[src/rtl/rr_burst_arbiter.sv]
// Round-robin arbiter with burst hold: grants are held until done, request withdrawal or MAX_BURST.
// Optional RR_TURNAROUND_EN inserts a one-cycle idle gap (GAP state) after every release.
module rr_burst_arbiter #(
  parameter int N         = 4,
  parameter int MAX_BURST = 8
) (
  input  logic                 clk,
  input  logic                 reset,
  input  logic [N-1:0]         req,
  input  logic                 done,
  output logic [N-1:0]         grant,
  output logic                 grant_valid,
  output logic [$clog2(N)-1:0] grant_id,
  output logic                 burst_last
);

  localparam int IW = $clog2(N);
  localparam int CW = $clog2(MAX_BURST) + 1;
  localparam logic [CW-1:0] CNT_LAST = CW'(MAX_BURST - 1);

  localparam logic [1:0] S_IDLE  = 2'd0;
  localparam logic [1:0] S_GRANT = 2'd1;
`ifdef RR_TURNAROUND_EN
  localparam logic [1:0] S_GAP   = 2'd2;
`endif

  logic [1:0]    state_q, state_d;
  logic [IW-1:0] ptr_q, ptr_d;
  logic [CW-1:0] cnt_q, cnt_d;
  logic [N-1:0]  grant_q, grant_d;
  logic          grant_valid_q, grant_valid_d;
  logic [IW-1:0] grant_id_q, grant_id_d;
  logic          burst_last_q, burst_last_d;

  logic          do_arb;
  logic          rel;
  logic [IW-1:0] arb_ptr;
  logic [IW-1:0] ptr_nxt;
  logic [CW-1:0] cnt_inc;
  logic [IW:0]   pick_res;

  // Returns {found, index}: lowest request at or above p, else lowest request overall.
  function automatic logic [IW:0] pick(input logic [N-1:0] r, input logic [IW-1:0] p);
    logic          found_hi, found_lo;
    logic [IW-1:0] idx_hi, idx_lo;
    found_hi = 1'b0;
    found_lo = 1'b0;
    idx_hi   = '0;
    idx_lo   = '0;
    for (int i = N - 1; i >= 0; i--) begin
      if (r[i] && (i >= int'(p))) begin
        found_hi = 1'b1;
        idx_hi   = IW'(i);
      end
      if (r[i]) begin
        found_lo = 1'b1;
        idx_lo   = IW'(i);
      end
    end
    return found_hi ? {1'b1, idx_hi} : {found_lo, idx_lo};
  endfunction

  always_comb begin
    state_d      = state_q;
    ptr_d        = ptr_q;
    cnt_d        = cnt_q;
    grant_d      = grant_q;
    grant_id_d   = grant_id_q;
    burst_last_d = 1'b0;
    do_arb       = 1'b0;
    arb_ptr      = ptr_q;
    pick_res     = '0;
    rel          = done || !req[grant_id_q] || (cnt_q == CNT_LAST);
    ptr_nxt      = (grant_id_q == IW'(N - 1)) ? '0 : grant_id_q + IW'(1);
    cnt_inc      = cnt_q + CW'(1);

    case (state_q)
      S_GRANT: begin
        if (rel) begin
          ptr_d = ptr_nxt;
`ifdef RR_TURNAROUND_EN
          state_d = S_GAP;
          grant_d = '0;
          cnt_d   = '0;
`else
          arb_ptr = ptr_nxt;
          do_arb  = 1'b1;
`endif
        end else begin
          cnt_d        = cnt_inc;
          burst_last_d = (cnt_inc == CNT_LAST);
        end
      end
      default: do_arb = 1'b1;
    endcase

    // Handoff path shares the idle arbitration, using the already-advanced pointer.
    if (do_arb) begin
      pick_res = pick(req, arb_ptr);
      cnt_d    = '0;
      if (pick_res[IW]) begin
        state_d      = S_GRANT;
        grant_d      = N'(1) << pick_res[IW-1:0];
        grant_id_d   = pick_res[IW-1:0];
        burst_last_d = (MAX_BURST == 1);
      end else begin
        state_d = S_IDLE;
        grant_d = '0;
      end
    end

    grant_valid_d = |grant_d;
  end

  always_ff @(posedge clk or posedge reset) begin
    if (reset) begin
      state_q       <= S_IDLE;
      ptr_q         <= '0;
      cnt_q         <= '0;
      grant_q       <= '0;
      grant_valid_q <= 1'b0;
      grant_id_q    <= '0;
      burst_last_q  <= 1'b0;
    end else begin
      state_q       <= state_d;
      ptr_q         <= ptr_d;
      cnt_q         <= cnt_d;
      grant_q       <= grant_d;
      grant_valid_q <= grant_valid_d;
      grant_id_q    <= grant_id_d;
      burst_last_q  <= burst_last_d;
    end
  end

  assign grant       = grant_q;
  assign grant_valid = grant_valid_q;
  assign grant_id    = grant_id_q;
  assign burst_last  = burst_last_q;

endmodule
[config.mk]
export PLATFORM = ihp-sg13g2
export DESIGN_NAME = rr_burst_arbiter
export DESIGN_NICKNAME = d
export VERILOG_FILES = /design/src/rtl/rr_burst_arbiter.sv
export SDC_FILE = /design/constraint.sdc
export NUM_CORES = 1
export LEC_CHECK = 0
export BUFFER_PORTS_ARGS = -buffer_cell sg13g2_buf_2
export CORE_AREA = 24 24 87 90
export CTS_CLUSTER_DIAMETER = 50
export DETAILED_ROUTE_END_ITERATION = 7
export DIE_AREA = 0 0 111 114
export SLEW_MARGIN = 20
export SYNTH_ARGS = -nofsm -noshare
export SYNTH_HDL_FRONTEND = slang
export SYNTH_SLANG_ARGS = --single-unit
[constraint.sdc]
create_clock -name clk -period 1.8 [get_ports clk]
set_input_delay 0.27 -clock clk [delete_from_list [all_inputs] [get_ports clk]]
set_output_delay 0.27 -clock clk [all_outputs]
set_load 0.02 [all_outputs]
[ihp-sg13g2_excerpts/config.mk]
# Some lines of ihp-sg13g2/config.mk
# A value set with ?= is a default, which the design's own settings replace.
export DONT_USE_CELLS += \
sg13g2_lgcp_1 \
sg13g2_sighold \
sg13g2_slgcp_1 \
sg13g2_dfrbp_2
export IO_PLACER_V ?= Metal2
export IO_PLACER_H ?= Metal3
export MIN_ROUTING_LAYER    ?= Metal2
export MAX_ROUTING_LAYER    ?= Metal5
[ihp-sg13g2_excerpts/tech.lef]
# Some lines of ihp-sg13g2/lef/sg13g2_tech.lef
LAYER Metal2
  TYPE ROUTING ;
  DIRECTION VERTICAL ;
  PITCH 0.48 ;
  WIDTH 0.20 ;
END Metal2
LAYER Metal3
  TYPE ROUTING ;
  DIRECTION HORIZONTAL ;
  PITCH 0.42 ;
  WIDTH 0.20 ;
END Metal3
LAYER Metal4
  TYPE ROUTING ;
  DIRECTION VERTICAL ;
  PITCH 0.48 ;
  WIDTH 0.20 ;
END Metal4
LAYER Metal5
  TYPE ROUTING ;
  DIRECTION HORIZONTAL ;
  PITCH 0.42 ;
  WIDTH 0.20 ;
END Metal5
# Some lines of ihp-sg13g2/lef/sg13g2_stdcell.lef
SITE CoreSite
  CLASS CORE ;
  SIZE 0.48 BY 3.78 ;
END CoreSite
[ihp-sg13g2_excerpts/setRC.tcl]
# Some lines of ihp-sg13g2/setRC.tcl
# Resistance in kohm and capacitance in pF, per um of wire. Final timing uses extracted values instead.
set_layer_rc -layer Metal2 -resistance 2.53519E-03 -capacitance 1.69121E-04
set_layer_rc -layer Metal3 -resistance 1.54329E-03 -capacitance 1.82832E-04
set_layer_rc -layer Metal4 -resistance 6.31424E-04 -capacitance 1.66454E-04
set_layer_rc -layer Metal5 -resistance 6.84051E-04 -capacitance 8.57431E-05
set_wire_rc -signal -resistance 2.07259E-03 -capacitance 1.73072E-04
set_wire_rc -clock -resistance 2.48603E-03 -capacitance 1.44812E-04
[ihp-sg13g2_excerpts/cells.lib]
/* Parts of the Liberty data used for synthesis and timing (excerpt, values as in the source). It
   holds, for a selection of cell families, the type with the most instances after synthesis of the
   first run. It also covers part of the worst setup path after layout of the first run. Delay
   tables are given for some arcs of that path, cut to the rows and columns near its slews and
   loads. Where several tables fit an arc's edges, the slowest sets its delay; tables that set no
   delay on this path are left out. The other tables are samples, cut to their first index points.
   Other cells, attributes and tables are omitted. */
/* ihp-sg13g2/lib/sg13g2_stdcell_typ_1p20V_25C.lib */
library (sg13g2_stdcell_typ_1p20V_25C) {
  delay_model : table_lookup;
  capacitive_load_unit (1,pf);
  leakage_power_unit : "1pW";
  time_unit : "1ns";
  voltage_unit : "1V";
  nom_temperature : 25;
  nom_voltage : 1.2;
  operating_conditions (sg13g2_stdcell_typ_1p20V_25C) {
    process : 1;
    temperature : 25;
    voltage : 1.2;
  }
  power_lut_template (POWER_7x7ds1) {
    variable_1 : input_transition_time;
    variable_2 : total_output_net_capacitance;
  }
  lu_table_template (TIMING_DELAY_7x7ds1) {
    variable_1 : input_net_transition;
    variable_2 : total_output_net_capacitance;
  }
  power_lut_template (passive_POWER_7x1ds1) {
    variable_1 : input_transition_time;
  }
  cell (sg13g2_a21o_1) {
    area : 12.7008;
    pin (X) {
      direction : "output";
      function : "((A1*A2)+B1)";
      timing () {
        related_pin : "B1";
        timing_sense : positive_unate;
        timing_type : combinational;
        when : "(A1 * !A2)";
        cell_rise (TIMING_DELAY_7x7ds1) {
          index_1 ("0.0966, 0.174, 0.3294");
          index_2 ("0.001, 0.0234");
          values ( \
            "0.0869486, 0.154797", \
            "0.1082, 0.178382", \
            "0.137853, 0.21279" \
          );
        }
      }
    }
    pin (A1) {
      direction : "input";
      capacitance : 0.00271758;
    }
    pin (A2) {
      direction : "input";
      capacitance : 0.00280734;
    }
    pin (B1) {
      direction : "input";
      capacitance : 0.00263163;
    }
  }
  cell (sg13g2_dfrbpq_1) {
    area : 48.9888;
    cell_leakage_power : 510.516;
    pin (Q) {
      direction : "output";
      function : "IQ";
      timing () {
        related_pin : "CLK";
        timing_sense : non_unate;
        timing_type : rising_edge;
        cell_fall (TIMING_DELAY_7x7ds1) {
          index_1 ("0.0186, 0.0966");
          index_2 ("0.0234, 0.039");
          values ( \
            "0.209118, 0.243731", \
            "0.246853, 0.281603" \
          );
        }
      }
    }
    pin (CLK) {
      direction : "input";
      capacitance : 0.00276968;
      internal_power () {
        rise_power (passive_POWER_7x1ds1) {
          index_1 ("0.0186, 0.0966, 0.174");
          values ( \
            "0.0110468, 0.0106605, 0.0106869" \
          );
        }
      }
    }
    pin (D) {
      direction : "input";
      capacitance : 0.00141962;
    }
    pin (RESET_B) {
      direction : "input";
      capacitance : 0.00508666;
    }
    ff (IQ,IQN) {
      clear : "RESET_B'";
      clocked_on : "CLK";
      next_state : "D";
    }
  }
  cell (sg13g2_inv_1) {
    area : 5.4432;
    cell_leakage_power : 63.0032;
    pin (Y) {
      direction : "output";
      function : "!(A)";
    }
    pin (A) {
      direction : "input";
      capacitance : 0.00286745;
    }
  }
  cell (sg13g2_inv_4) {
    area : 10.8864;
    pin (Y) {
      direction : "output";
      function : "!(A)";
      timing () {
        related_pin : "A";
        timing_sense : negative_unate;
        timing_type : combinational;
        cell_rise (TIMING_DELAY_7x7ds1) {
          index_1 ("0.0186, 0.0966");
          index_2 ("0.001, 0.0936");
          values ( \
            "0.01671, 0.0844096", \
            "0.031066, 0.126824" \
          );
        }
      }
    }
    pin (A) {
      direction : "input";
      capacitance : 0.0112211;
    }
  }
  cell (sg13g2_mux2_2) {
    area : 19.9584;
    pin (X) {
      direction : "output";
      function : "(!S*A0)+(S*A1)";
      timing () {
        related_pin : "S";
        timing_sense : negative_unate;
        timing_type : combinational;
        when : "(A0 * !A1)";
        cell_fall (TIMING_DELAY_7x7ds1) {
          index_1 ("0.0186, 0.0966, 0.174, 0.3294");
          index_2 ("0.001, 0.0468");
          values ( \
            "0.15996, 0.238554", \
            "0.193317, 0.272163", \
            "0.214624, 0.293276", \
            "0.245266, 0.323874" \
          );
        }
      }
    }
    pin (A0) {
      direction : "input";
      capacitance : 0.00277208;
    }
    pin (A1) {
      direction : "input";
      capacitance : 0.00287527;
    }
    pin (S) {
      direction : "input";
      capacitance : 0.00504218;
    }
  }
  cell (sg13g2_nand2_1) {
    area : 7.2576;
    cell_leakage_power : 81.2456;
    pin (Y) {
      direction : "output";
      function : "!(A*B)";
    }
    pin (A) {
      direction : "input";
      capacitance : 0.00288593;
    }
    pin (B) {
      direction : "input";
      capacitance : 0.00297812;
    }
  }
  cell (sg13g2_o21ai_1) {
    area : 9.072;
    cell_leakage_power : 126.64;
    pin (Y) {
      direction : "output";
      function : "!((A1+A2)*B1)";
      internal_power () {
        related_pin : "B1";
        rise_power (POWER_7x7ds1) {
          index_1 ("0.0186, 0.0966, 0.174");
          index_2 ("0.001, 0.0234");
          values ( \
            "0.00172614, 0.00224959", \
            "0.00156982, 0.00200902", \
            "0.00172095, 0.00186158" \
          );
        }
      }
    }
    pin (A1) {
      direction : "input";
      capacitance : 0.00337155;
    }
    pin (A2) {
      direction : "input";
      capacitance : 0.0033406;
    }
    pin (B1) {
      direction : "input";
      capacitance : 0.00320963;
    }
  }
}
# Word-level counts from Yosys, hierarchy flattened
# Cells that the tools add are included.
[totals] ff_bits=16 latchBits=0 ram_bits=0 mem_bits_ro=0 inputBits=7 mem_count=0
[op_classes] add_sub_neg=2 n_mul=0 n_div=0 order_cmp=4 eq_ne=5 shift=1 muxes=36 bitwise_logic=0 n_reduce_logical=10
[ops] operator="$mux W2" count=12
[ops] operator="$mux W4" count=5
[ops] operator="$mux W1" count=17
[ops] operator="$eq A4 B3 Y1 const B" count=2
[ops] operator="$add A4 B1 Y4 const B" count=1
[ops] operator="$ge A1 B2 Y1 const A" count=2
[ops] operator="$reduce_and A2 Y1" count=2
[ops] operator="$reduce_or A4 Y1" count=1
[ops] operator="$shl A1 B2 Y4 const A" count=1
[ops] operator="$logic_and A1 B1 Y1" count=3
[ops] operator="$lt A2 B3 Y1 const B" count=1
[ops] operator="$mux W3" count=1
[ops] operator="$add A2 B1 Y2 const B" count=1
[ops] operator="$bmux W1 S2" count=1
[ops] operator="$eq A2 B1 Y1 const B" count=1
[ops] operator="$eq A2 B2 Y1 const B" count=1
[ops] operator="$ge A2 B2 Y1 const A" count=1
[ops] operator="$logic_or A1 B1 Y1" count=2
[ops] operator="$ne A2 B2 Y1 const B" count=1
[ops] operator="$reduce_bool A2 Y1" count=1
[ops] operator="$logic_not A1 Y1" count=1

# Depth between registers and ports, before layout
# Gate-level depths: netlist of the first run.
[depth] ltp_word=18 mapped_depth=8

# Worst setup path after synthesis of the first run
# OpenSTA, ideal clock, no wires.
[synth_timing] kind="register to register" from="register grant_id_q[1], in the netlist grant_id[1]" to="register grant_id_q[0], in the netlist grant_id[0]" arrival_time_ns=1.349 t_required_ns=1.682 setup_slack_ns=0.333 stages_incl_launch_ff=9 n_path_buf=0 path_cell_list="dfrbpq_1 > mux2_2 > a22oi_1 > o21ai_1 > mux2_2 > inv_4 > mux2_1 > a221oi_1 > a21o_1"
[synth_via] elab_chain_cells=15
[synth_lines] item="start: declaration" line_no="32" text="logic [IW-1:0] grant_id_q, grant_id_d;"
[synth_lines] item="start signal: assignment" line_no="130" text="grant_id_q <= grant_id_d;"
[synth_lines] item="$bmux W1 S2" line_no="73" text="rel = done || !req[grant_id_q] || (cnt_q == CNT_LAST);"
[synth_lines] item="$mux W1 (not written as such)" line_no="73"
[synth_lines] item="$logic_not A1 Y1" line_no="73"
[synth_lines] item="$logic_or A1 B1 Y1 (2 in series)" line_no="73"
[synth_lines] item="$mux W2 (*)"
[synth_lines] item="$mux W2 (*)" line_no="77" text="case (state_q)"
[synth_lines] item="named net arb_ptr[1]" line_no="37" text="logic [IW-1:0] arb_ptr;"
[synth_lines] item="$ge A2 B2 Y1" line_no="51" text="if (r[i] && (i >= int'(p))) begin"
[synth_lines] item="$logic_and A1 B1 Y1" line_no="51"
[synth_lines] item="$mux W1 (3 in series)" line_no="51"
[synth_lines] item="$mux W1" line_no="98" text="if (do_arb) begin"
[synth_lines] item="$mux W3 (*)" line_no="60" text="return found_hi ? {1'b1, idx_hi} : {found_lo, idx_lo};"
[synth_lines] item="$reduce_and A2 Y1 (no source line)"
# The timed path passes the listed nets; every way through them passes the cells marked *. The select of a mux whose other input is x is not followed.
# A chain may end at the register's enable or synchronous reset.

# Worst setup path after layout of the first run
# Ends and elaborated chain as after synthesis.

# Cells and area after synthesis of the first run, for the excerpt's cell types
[synth_cells_by_type] cell="dfrbpq_1" count=15 area_um2=734.8
[synth_cells_by_type] cell="o21ai_1" count=13 area_um2=117.9
[synth_cells_by_type] cell="inv_1" count=12 area_um2=65.3
[synth_cells_by_type] cell="nand2_1" count=9 area_um2=65.3
[synth_cells_by_type] cell="mux2_2" count=3 area_um2=59.9
[synth_cells_by_type] cell="a21o_1" count=3 area_um2=38.1
[synth_cells_by_type] cell="inv_4" count=1 area_um2=10.9
[synth_cells_by_type] cell="other types (16)" count=43 area_um2=433.5
[synth_cells_by_type] cell="total" count=99 area_um2=1525.8

# Cell delays on the worst setup path of the routed design of the first run
# Extracted parasitics: loads include the wires, and delays are computed at the effective capacitance, not at the whole load.
[layout_launch] kind="register to register" launch_clock_arrival_ns=0.1759
[layout_arcs] cell="dfrbpq_1" arc="CLK -> Q" edges="rise -> fall" wire_delay_in_ns=0.0000 input_transition_ns=0.0523 fanout=6 load_cap_pF=0.0292 arc_delay_ns=0.2382 out_arrival_ns=0.4140
[layout_arcs] cell="mux2_2" arc="S -> X" edges="fall -> rise" wire_delay_in_ns=0.0004 input_transition_ns=0.0952 fanout=2 load_cap_pF=0.0092 arc_delay_ns=0.1743 out_arrival_ns=0.5887
[layout_arcs] cell="a22oi_1" arc="A2 -> Y" edges="rise -> fall" wire_delay_in_ns=0.0001 input_transition_ns=0.0409 fanout=3 load_cap_pF=0.0103 arc_delay_ns=0.0971 out_arrival_ns=0.6858
[layout_arcs] cell="o21ai_1" arc="A1 -> Y" edges="fall -> rise" wire_delay_in_ns=0.0001 input_transition_ns=0.0916 fanout=3 load_cap_pF=0.0136 arc_delay_ns=0.1834 out_arrival_ns=0.8693
[layout_arcs] cell="mux2_2" arc="S -> X" edges="rise -> fall" wire_delay_in_ns=0.0002 input_transition_ns=0.1661 fanout=4 load_cap_pF=0.0262 arc_delay_ns=0.2555 out_arrival_ns=1.1250
[layout_arcs] cell="inv_4" arc="A -> Y" edges="fall -> rise" wire_delay_in_ns=0.0003 input_transition_ns=0.0714 fanout=6 load_cap_pF=0.0263 arc_delay_ns=0.0501 out_arrival_ns=1.1754
[layout_arcs] cell="mux2_1" arc="S -> X" edges="rise -> fall" wire_delay_in_ns=0.0001 input_transition_ns=0.0416 fanout=1 load_cap_pF=0.0039 arc_delay_ns=0.1570 out_arrival_ns=1.3324
[layout_arcs] cell="a221oi_1" arc="B1 -> Y" edges="fall -> rise" wire_delay_in_ns=0.0000 input_transition_ns=0.0399 fanout=2 load_cap_pF=0.0091 arc_delay_ns=0.1758 out_arrival_ns=1.5082
[layout_arcs] cell="a21o_1" arc="B1 -> X" edges="rise -> rise" wire_delay_in_ns=0.0001 input_transition_ns=0.1770 fanout=1 load_cap_pF=0.0031 arc_delay_ns=0.1154 out_arrival_ns=1.6237
[layout_capture] arrival_time_ns=1.6238 t_required_ns=1.8586 setup_slack_ns=0.2349

==> out/summary.txt, run 1 <==
H-Tree Level Count - 2
root buffer cell - buf_2
final-report hold violation count - 0
Setup TNS Final - 0 ps
1st-pass router iterations - 4
ANT nets after route - 0
worst vdd ir - 0.00378 V
initial antenna violation count - 0
reg2reg path depth - 8
reg-to-reg setup timing slack - 230 ps
core area - 0.00380 mm^2
reg2reg start - grant_id[1]
worst hold start - cnt_q[3]
Mapped Nets - 106
Area Growth Syn to Fin - 12.0%
clk_skew - 8.11 ps
WP data required - 1860 ps
worst hold path class - flop to flop
# clock sinks - 15
Longest Clk Path Bufs - 2
CP peak stage delay - 260 ps
via/cell ratio - 6.28
CTS tree - built
multi-input logic area - 706 um^2
cell count after synthesis - 99
syn avg cell area - 15.4 um^2
RePlAce Congestion - 0.470
setup violators final - 0
register area - 735 um^2
worst path bufs/invs - 1
Worst slew margin - 0.887
TAP cells - 0
Crit path top cell by count - mux2_2
Die H - 114 um
Critical-path top delay cell - mux2_2
routed len/inst - 24.0 um
Cell Area, Synth - 0.00153 mm^2
Final Non-Filler Cells - 120
Tot GR Track Use - 0.0346
vias in the first global route - 754
count of unique library cells instantiated by Yosys - 23
layout cell share with drive strength beyond 1 - 0.208
Hold Path Depth - 2
Worst-Skew Late Latency - 180 ps
initial drt markers - 157
Worst Setup SP - grant_id[1]
Max Clk Rate - 639 MHz
register area share after synthesis - 0.482
FP Rows - 16
initial core utilization - 0.401
Static Leakage - 137 nW
die area - 0.0127 mm^2
DP Wirelength - 2.23 mm
Antenna diodes - 0
Vias - 754
number of setup buffers added after CTS - 0
cell family with most CP delay - multiplexers
largest net degree at the start of global routing - 9
DRC Markers - 0
fin. max-slew vios - 0
post-CTS sizing - 0
Synth warnings - 1
clock transition at the registers of the reported paths - 50 ps
first-pass GRT wire length - 4.75 mm
worst path cell trace - mux2_2 > a22oi_1 > o21ai_1 > mux2_2 > inv_4 > mux2_1 > a221oi_1 > a21o_1
reg-to-reg endpoint - grant_id[0]
Power Dens Cells - 747 mW/mm^2
Fill cells - 243
hold endpoint - cnt_q[3]
Post-CTS Hold Buffers - 0
min cycle time layout - 1570 ps
port buffer count - 14
CP arrival - 1620 ps
unrepaired setup endpoints after global routing - false
Ports - 15
post-route core utilization - 0.449
CTS Buf Count - 5
critical path endpoint category - flop
Max Cap Viol - 0
CP Launch Type - flop
largest fanout on the critical path - 6
Nets - 128
Slew @ Worst Pin - 284 ps
Die X - 111 um
gr ovfl total - 0
number of synthesized register bits - 15
Final Routed Wirelength - 2.87 mm
critical path class - flop to flop
max-fanout violation count - 0
status - finished clean
period utilisation layout - 0.870
Pwr Total - 1.28 mW
placed instance count - 114
Yosys cell counts:
master,number,share of area
nand4_1,2,0.014
nand2b_2,1,0.0095
or2_1,3,0.018
a22oi_1,3,0.021
and4_1,1,0.0095
nand2_1,9,0.043
nor4_1,2,0.014
mux2_2,3,0.039
inv_4,1,0.0071
buf_2,1,0.0059
o21ai_1,13,0.077
nor3_1,6,0.036
or3_2,1,0.0095
dfrbpq_1,15,0.48
inv_1,12,0.043
a21o_1,3,0.025
a221oi_1,1,0.0095
xnor2_1,3,0.029
a21oi_1,4,0.024
nand2b_1,4,0.024
mux2_1,1,0.012
nor2_1,9,0.043
nor2b_1,1,0.0059
area by class of cell:
type,count,area share
Inverter,13,0.0446
Sequential cell,15,0.430
Multi-Input combinational cell,70,0.413
Clock buffer,5,0.0265
Timing Repair Buffer,16,0.0828
Clock inverter,1,0.00318
state kept, by name (all words and copies together), names as in the netlist:
signal	cells
burst_last	1
cnt_q	4
grant	4
grant_id	2
grant_valid	1
ptr_q	2
state_q	1
metrics by stage:
stage	area (um^2)	hold WS (ps)	setup WS, ps
2_1_floorplan	1530	254	333
3_3_place_gp	1660	262	237
3_5_place_dp	1660	271	188
4_1_cts	1710	285	247
5_1_grt	1710	291	86.7
6_report	1710	281	235
power breakdown:
| part | internal, mW | switching [mW] |
|---|---|---|
| Clock | 0.0565 | 0.0725 |
| Sequential | 0.589 | 0.0550 |
| Combinational | 0.220 | 0.283 |
| Total | 0.866 | 0.411 |
worst register-to-register path, stage delays in order, from the launching register on:
cell and delay, ps:
dfrbpq_1 240, mux2_2 170, a22oi_1 100, o21ai_1 180, mux2_2 260, inv_4 50
mux2_1 160, a221oi_1 180, a21o_1 120
how the worst max path moves through the flow:
stage	to	cells after the start
final	grant_id[0]	8
after global routing	grant_id[0]	8
after CTS	grant_id[0]	8
after detailed placement	grant_id[0]	9
after global placement	grant_id[0]	9
after floorplan	grant_id[0]	8
per-layer routing:
| metal | wire length [um] | vias up | track usage | part of all wire |
|---|---|---|---|---|
| Metal1 | - | 391 | - | - |
| Metal2 | 1610 | 338 | 0.0945 | 0.56 |
| Metal3 | 1180 | 25 | 0.0500 | 0.41 |
| Metal4 | 85 | 0 | 0 | 0.030 |
| Metal5 | 0 | - | 0 | 0 |
kinds of logic after synthesis:
group | count (synthesis) | synth area share
compound gates | 24 | 0.157
mux | 4 | 0.0511
simple gates | 39 | 0.226
buf+inv | 14 | 0.0559
flops | 15 | 0.482
xor+xnor | 3 | 0.0285
cells in the final DEF, fill, tap and decap left out, types with 4 or more instances in the layout:
cell	count
buf_2	19
dfrbpq_1	15
inv_1	13
o21ai_1	13
nor2_1	9
nand2_1	9
nor3_1	6
nand2b_1	4
a21oi_1	4
Note: power is estimated with default switching activity, not from simulation.
==> run 2, diff against run 1 <==
--- a/config.mk
+++ b/config.mk
@@ -6,10 +6,15 @@
 export NUM_CORES = 1
 export LEC_CHECK = 0
 export BUFFER_PORTS_ARGS = -buffer_cell sg13g2_buf_2
-export CORE_AREA = 24 24 87 90
+export CAP_MARGIN = 20
+export CELL_PAD_IN_SITES_DETAIL_PLACEMENT = 1
+export CELL_PAD_IN_SITES_GLOBAL_PLACEMENT = 2
+export CORE_MARGIN = 24
+export CORE_UTILIZATION = 37
+export CTS_BUF_LIST = sg13g2_buf_4
 export CTS_CLUSTER_DIAMETER = 50
 export DETAILED_ROUTE_END_ITERATION = 7
-export DIE_AREA = 0 0 111 114
+export PLACE_DENSITY_LB_ADDON = 0.1
 export SLEW_MARGIN = 20
 export SYNTH_ARGS = -nofsm -noshare
 export SYNTH_HDL_FRONTEND = slang
==> out/summary.txt, run 2 (synthesis gave the netlist of run 1 again) <==
status - finished clean (unchanged)
# clock sinks - 15 (unchanged)
DP Wirelength - 2.46 mm (was 2.23 mm)
Power Dens Cells - 771 mW/mm^2 (was 747 mW/mm^2)
1st-pass router iterations - 4 (unchanged)
FP Rows - 16 (unchanged)
initial core utilization - 0.395 (was 0.401)
port buffer count - 14 (unchanged)
ANT nets after route - 0 (unchanged)
Setup TNS Final - 0 ps (unchanged)
Static Leakage - 129 nW (was 137 nW)
Worst Slack Setup Final - 255 ps (was 235 ps)
largest fanout on the critical path - 6 (unchanged)
critical path class - flop to flop (unchanged)
period utilisation layout - 0.859 (was 0.870)
Hold Path Depth - 2 (unchanged)
Area Growth Syn to Fin - 13.3% (was 12.0%)
fin. max-slew vios - 0 (unchanged)
most frequent cells in the layout - dfrbpq_1, buf_2, inv_1, o21ai_1 (was buf_2, dfrbpq_1, inv_1, o21ai_1)
TAP cells - 0 (unchanged)
Tot GR Track Use - 0.0385 (was 0.0346)
WP data required - 1870 ps (was 1860 ps)
core area - 0.00386 mm^2 (was 0.00380 mm^2)
root buffer cell - buf_4 (was buf_2)
Die X - 112 um (was 111 um)
Max Clk Rate - 647 MHz (was 639 MHz)
critical path endpoint category - flop (unchanged)
final-report hold violation count - 0 (unchanged)
post-CTS sizing - 0 (unchanged)
hold_ws - 277 ps (was 281 ps)
number of setup buffers added after CTS - 0 (unchanged)
min cycle time layout - 1550 ps (was 1570 ps)
CTS Buf Count - 5 (unchanged)
largest net degree at the start of global routing - 9 (unchanged)
Max Cap Viol - 0 (unchanged)
initial antenna violation count - 0 (unchanged)
unrepaired setup endpoints after global routing - false (unchanged)
Die H - 112 um (was 114 um)
setup violators final - 0 (unchanged)
Metal4 routed WL - 84 um (was 85 um)
vias in the first global route - 815 (was 754)
RePlAce Congestion - 0.471 (was 0.470)
first-pass GRT wire length - 5.08 mm (was 4.75 mm)
clk_skew - 6.77 ps (was 8.11 ps)
DRT Metal2 WL - 1.64 mm (was 1.61 mm)
Worst slew margin - 0.891 (was 0.887)
max-fanout violation count - 0 (unchanged)
Slew @ Worst Pin - 275 ps (was 284 ps)
worst hold path class - flop to flop (unchanged)
CTS tree - built (unchanged)
layout cell share with drive strength beyond 1 - 0.210 (was 0.208)
Longest Clk Path Bufs - 2 (unchanged)
Ports - 15 (unchanged)
clock transition at the registers of the reported paths - 40 ps (was 50 ps)
Post-CTS Hold Buffers - 0 (unchanged)
Worst-Skew Late Latency - 180 ps (about the same)
Antenna diodes - 0 (unchanged)
DRC Markers - 0 (unchanged)
pre-CTS WS - 200 ps (was 188 ps)
worst vdd ir - 0.00490 V (was 0.00378 V)
H-Tree Level Count - 2 (unchanged)
reg2reg path depth - 8 (unchanged)
via/cell ratio - 6.29 (was 6.28)
die area - 0.0126 mm^2 (was 0.0127 mm^2)
gr ovfl total - 0 (unchanged)
Nets - 127 (was 128)
Routed Metal3 length - 1.35 mm (was 1.18 mm)
CP arrival - 1610 ps (was 1620 ps)
CP Launch Type - flop (unchanged)
initial drt markers - 47 (was 157)
routed len/inst - 25.9 um (was 24.0 um)
Final Routed Wirelength - 3.08 mm (was 2.87 mm)
commonest non-fill, non-tap cell in the layout - dfrbpq_1 (was buf_2)
Vias - 749 (was 754)
run 2: worst paths after layout:
check / from / end / slack, ps
max: grant_id[1] / grant_id[0] / 250
min: cnt_q[3] / cnt_q[3] / 280
max reg2reg: grant_id[1] / grant_id[0] / 250
min reg2reg: cnt_q[3] / cnt_q[3] / 280
max in group asynchronous: reset / cnt_q[0] / 1040
min in group asynchronous: reset / ptr_q[1] / 460
run 2: per-stage QoR:
step	std cells	power (mW)	area (um^2)	util
global route	119	1.43	1730	0.448
floorplan	99	1.01	1530	-
detailed placement	113	1.16	1650	0.428
CTS	119	1.35	1730	0.448
global placement	113	1.15	1650	0.428
finish	119	1.33	1730	0.448
run 2: power breakdown:
part | switching (mW) | internal (mW)
combinational | 0.283 | 0.220
sequential | 0.0560 | 0.591
clock | 0.0799 | 0.103
run 2: final cells by class:
class                      instances  area, um^2
multi-input combinational         70         706
sequential                        15         735
timing repair buffer              15         134
fill                             287        2130
clock inverter                     1        5.44
clock buffer                       5        72.6
inverter                          13        76.2
run 2: critical path, stage by stage, from the launching register on:
cell	delay [ps]
dfrbpq_1	230
mux2_2	170
a22oi_1	100
o21ai_1	190
mux2_2	250
inv_4	50
mux2_1	160
a221oi_1	160
a21o_1	110
run 2: routing by layer:
| metal | vias to the layer above | global-route usage | part of all wire |
|---|---|---|---|
| Metal1 | 390 | - | - |
| Metal5 | - | 0 | 0 |
| Metal2 | 349 | 0.0988 | 0.53 |
| Metal3 | 10 | 0.0597 | 0.44 |
| Metal4 | 0 | 0 | 0.027 |
==> run 3, diff against run 2 <==
--- a/config.mk
+++ b/config.mk
@@ -15,6 +15,7 @@
 export CTS_CLUSTER_DIAMETER = 50
 export DETAILED_ROUTE_END_ITERATION = 7
 export PLACE_DENSITY_LB_ADDON = 0.1
+export RECOVER_POWER = 50
 export SLEW_MARGIN = 20
 export SYNTH_ARGS = -nofsm -noshare
 export SYNTH_HDL_FRONTEND = slang
==> out/summary.txt, run 3 (synthesis gave the netlist of run 1 again) <==
status - finished clean (unchanged)
placed instance count - 113 (unchanged)
initial drt markers - 52 (was 47)
Metal4 usage - 0 (unchanged)
most frequent cells in the layout - dfrbpq_1, inv_1, o21ai_1 (was dfrbpq_1, buf_2, inv_1, o21ai_1)
worst path cell trace - mux2_2 > a22oi_1 > o21ai_1 > mux2_2 > inv_4 > mux2_1 > a221oi_1 > a21o_1 (unchanged)
CTS Buf Count - 5 (unchanged)
number of setup buffers added after CTS - 0 (unchanged)
die area - 0.0126 mm^2 (unchanged)
Final Non-Filler Cells - 119 (unchanged)
Hold Path Depth - 2 (unchanged)
Area Growth Syn to Fin - 12.5% (was 13.3%)
H-Tree Level Count - 2 (unchanged)
commonest non-fill, non-tap cell in the layout - dfrbpq_1 (unchanged)
ANT nets after route - 0 (unchanged)
Ports - 15 (unchanged)
pre-CTS WS - 200 ps (unchanged)
Vias - 749 (unchanged)
setup violators final - 0 (unchanged)
Metal4 routed WL - 84 um (unchanged)
Net Switching - 419 uW (about the same)
routed len/inst - 25.7 um (was 25.9 um)
CP Launch Type - flop (unchanged)
Max Clk Rate - 647 MHz (unchanged)
worst path bufs/invs - 1 (unchanged)
worst hold start - cnt_q[3] (unchanged)
min cycle time layout - 1550 ps (about the same)
Pwr Total - 1.32 mW (was 1.33 mW)
cell family with most CP delay - multiplexers (unchanged)
Max Cap Viol - 0 (unchanged)
Nets - 127 (unchanged)
post-CTS sizing - 0 (unchanged)
clock transition at the registers of the reported paths - 40 ps (about the same)
clock share of power - 0.139 (was 0.137)
reg2reg start - grant_id[1] (unchanged)
fin. max-slew vios - 0 (unchanged)
DP Wirelength - 2.46 mm (unchanged)
via/cell ratio - 6.29 (unchanged)
Worst-Skew Late Latency - 180 ps (about the same)
Post-CTS Hold Buffers - 0 (unchanged)
initial antenna violation count - 0 (unchanged)
Static Leakage - 128 nW (was 129 nW)
gr ovfl total - 0 (unchanged)
CP arrival - 1610 ps (about the same)
root buffer cell - buf_4 (unchanged)
core area - 0.00386 mm^2 (unchanged)
fin area - 0.00172 mm^2 (was 0.00173 mm^2)
CTS tree - built (unchanged)
clk_skew - 6.77 ps (about the same)
Int Pwr - 905 uW (was 914 uW)
period utilisation layout - 0.859 (about the same)
hold_ws - 277 ps (about the same)
GR peak layer - Metal2 (unchanged)
Longest Clk Path Bufs - 2 (unchanged)
critical path class - flop to flop (unchanged)
Final Routed Wirelength - 3.06 mm (was 3.08 mm)
Power Dens Cells - 772 mW/mm^2 (was 771 mW/mm^2)
reg2reg path depth - 8 (unchanged)
max-fanout violation count - 0 (unchanged)
Tot GR Track Use - 0.0385 (unchanged)
reg-to-reg setup timing slack - 250 ps (about the same)
Critical-path top delay cell - mux2_2 (unchanged)
largest fanout on the critical path - 6 (unchanged)
port buffer count - 14 (unchanged)
1st-pass router iterations - 4 (unchanged)
placed standard-cell area - 0.00165 mm^2 (unchanged)
post-route core utilization - 0.445 (was 0.448)
unrepaired setup endpoints after global routing - false (unchanged)
FP Rows - 16 (unchanged)
first-pass GRT wire length - 5.08 mm (unchanged)
sw frac - 0.316 (was 0.314)
# clock sinks - 15 (unchanged)
TAP cells - 0 (unchanged)
vias in the first global route - 815 (unchanged)
final-report hold violation count - 0 (unchanged)
initial core utilization - 0.395 (unchanged)
worst vdd ir - 0.00490 V (about the same)
largest net degree at the start of global routing - 9 (unchanged)
DRC Markers - 0 (unchanged)
reg-to-reg endpoint - grant_id[0] (unchanged)
Crit path top cell by count - mux2_2 (unchanged)
Die H - 112 um (unchanged)
CP peak stage delay - 250 ps (about the same)
hold endpoint - cnt_q[3] (unchanged)
WP data required - 1870 ps (about the same)
Slew @ Worst Pin - 275 ps (about the same)
sequential power share - 0.488 (was 0.485)
DRT Metal2 WL - 1.64 mm (about the same)
Setup TNS Final - 0 ps (unchanged)
Routed Metal3 length - 1.34 mm (was 1.35 mm)
Die X - 112 um (unchanged)
RePlAce Congestion - 0.471 (unchanged)
Antenna diodes - 0 (unchanged)
Comb pwr share - 0.373 (was 0.377)
Metal2 GRT Util - 0.0988 (unchanged)
worst hold path class - flop to flop (unchanged)
Metal3 usage - 0.0597 (unchanged)
Worst slew margin - 0.891 (unchanged)
layout cell share with drive strength beyond 1 - 0.151 (was 0.210)
Worst Slack Setup Final - 255 ps (about the same)
critical path endpoint category - flop (unchanged)
[run 3: cell types whose count changed in the layout (fill, tap and decap cells not counted)]
cell,before,now
buf_2,14,7
buf_1,1,8
[run 3: how the worst max path moves through the flow]
stage                            from           to  slack, ps  cells after the start
after floorplan           grant_id[1]  grant_id[0]        330                      8
after global placement         req[2]  grant_id[0]        210                      9
after detailed placement       req[2]  grant_id[0]        200                      9
after CTS                 grant_id[0]  grant_id[0]        250                      8
after global routing      grant_id[0]  grant_id[0]        100                      7
final                     grant_id[1]  grant_id[0]        250                      8
[run 3: layer usage]
layer	share of wire	vias to the layer above
Metal1	-	390
Metal2	0.53	349
Metal3	0.44	10
Metal4	0.027	0
Metal5	0	-
[run 3: cell type report]
type | count | area [um^2]
inverter | 13 | 76.2
timing repair buffer | 15 | 122
fill | 288 | 2140
multi-input combinational | 70 | 706
sequential | 15 | 735
clock inverter | 1 | 5.44
clock buffer | 5 | 72.6
[run 3: worst min-delay path, stage by stage, from the launching register on]
cell and delay [ps]:
dfrbpq_1 180, o21ai_1 40, nor2_1 30
[run 3: power groups by stage]
stage / Clock [mW] / Combinational (mW) / Sequential [mW]
global placement: 0 / 0.504 / 0.651
CTS: 0.190 / 0.511 / 0.649
floorplan: 0 / 0.338 / 0.676
finish: 0.184 / 0.494 / 0.646
detailed placement: 0 / 0.508 / 0.653
global route: 0.204 / 0.560 / 0.658
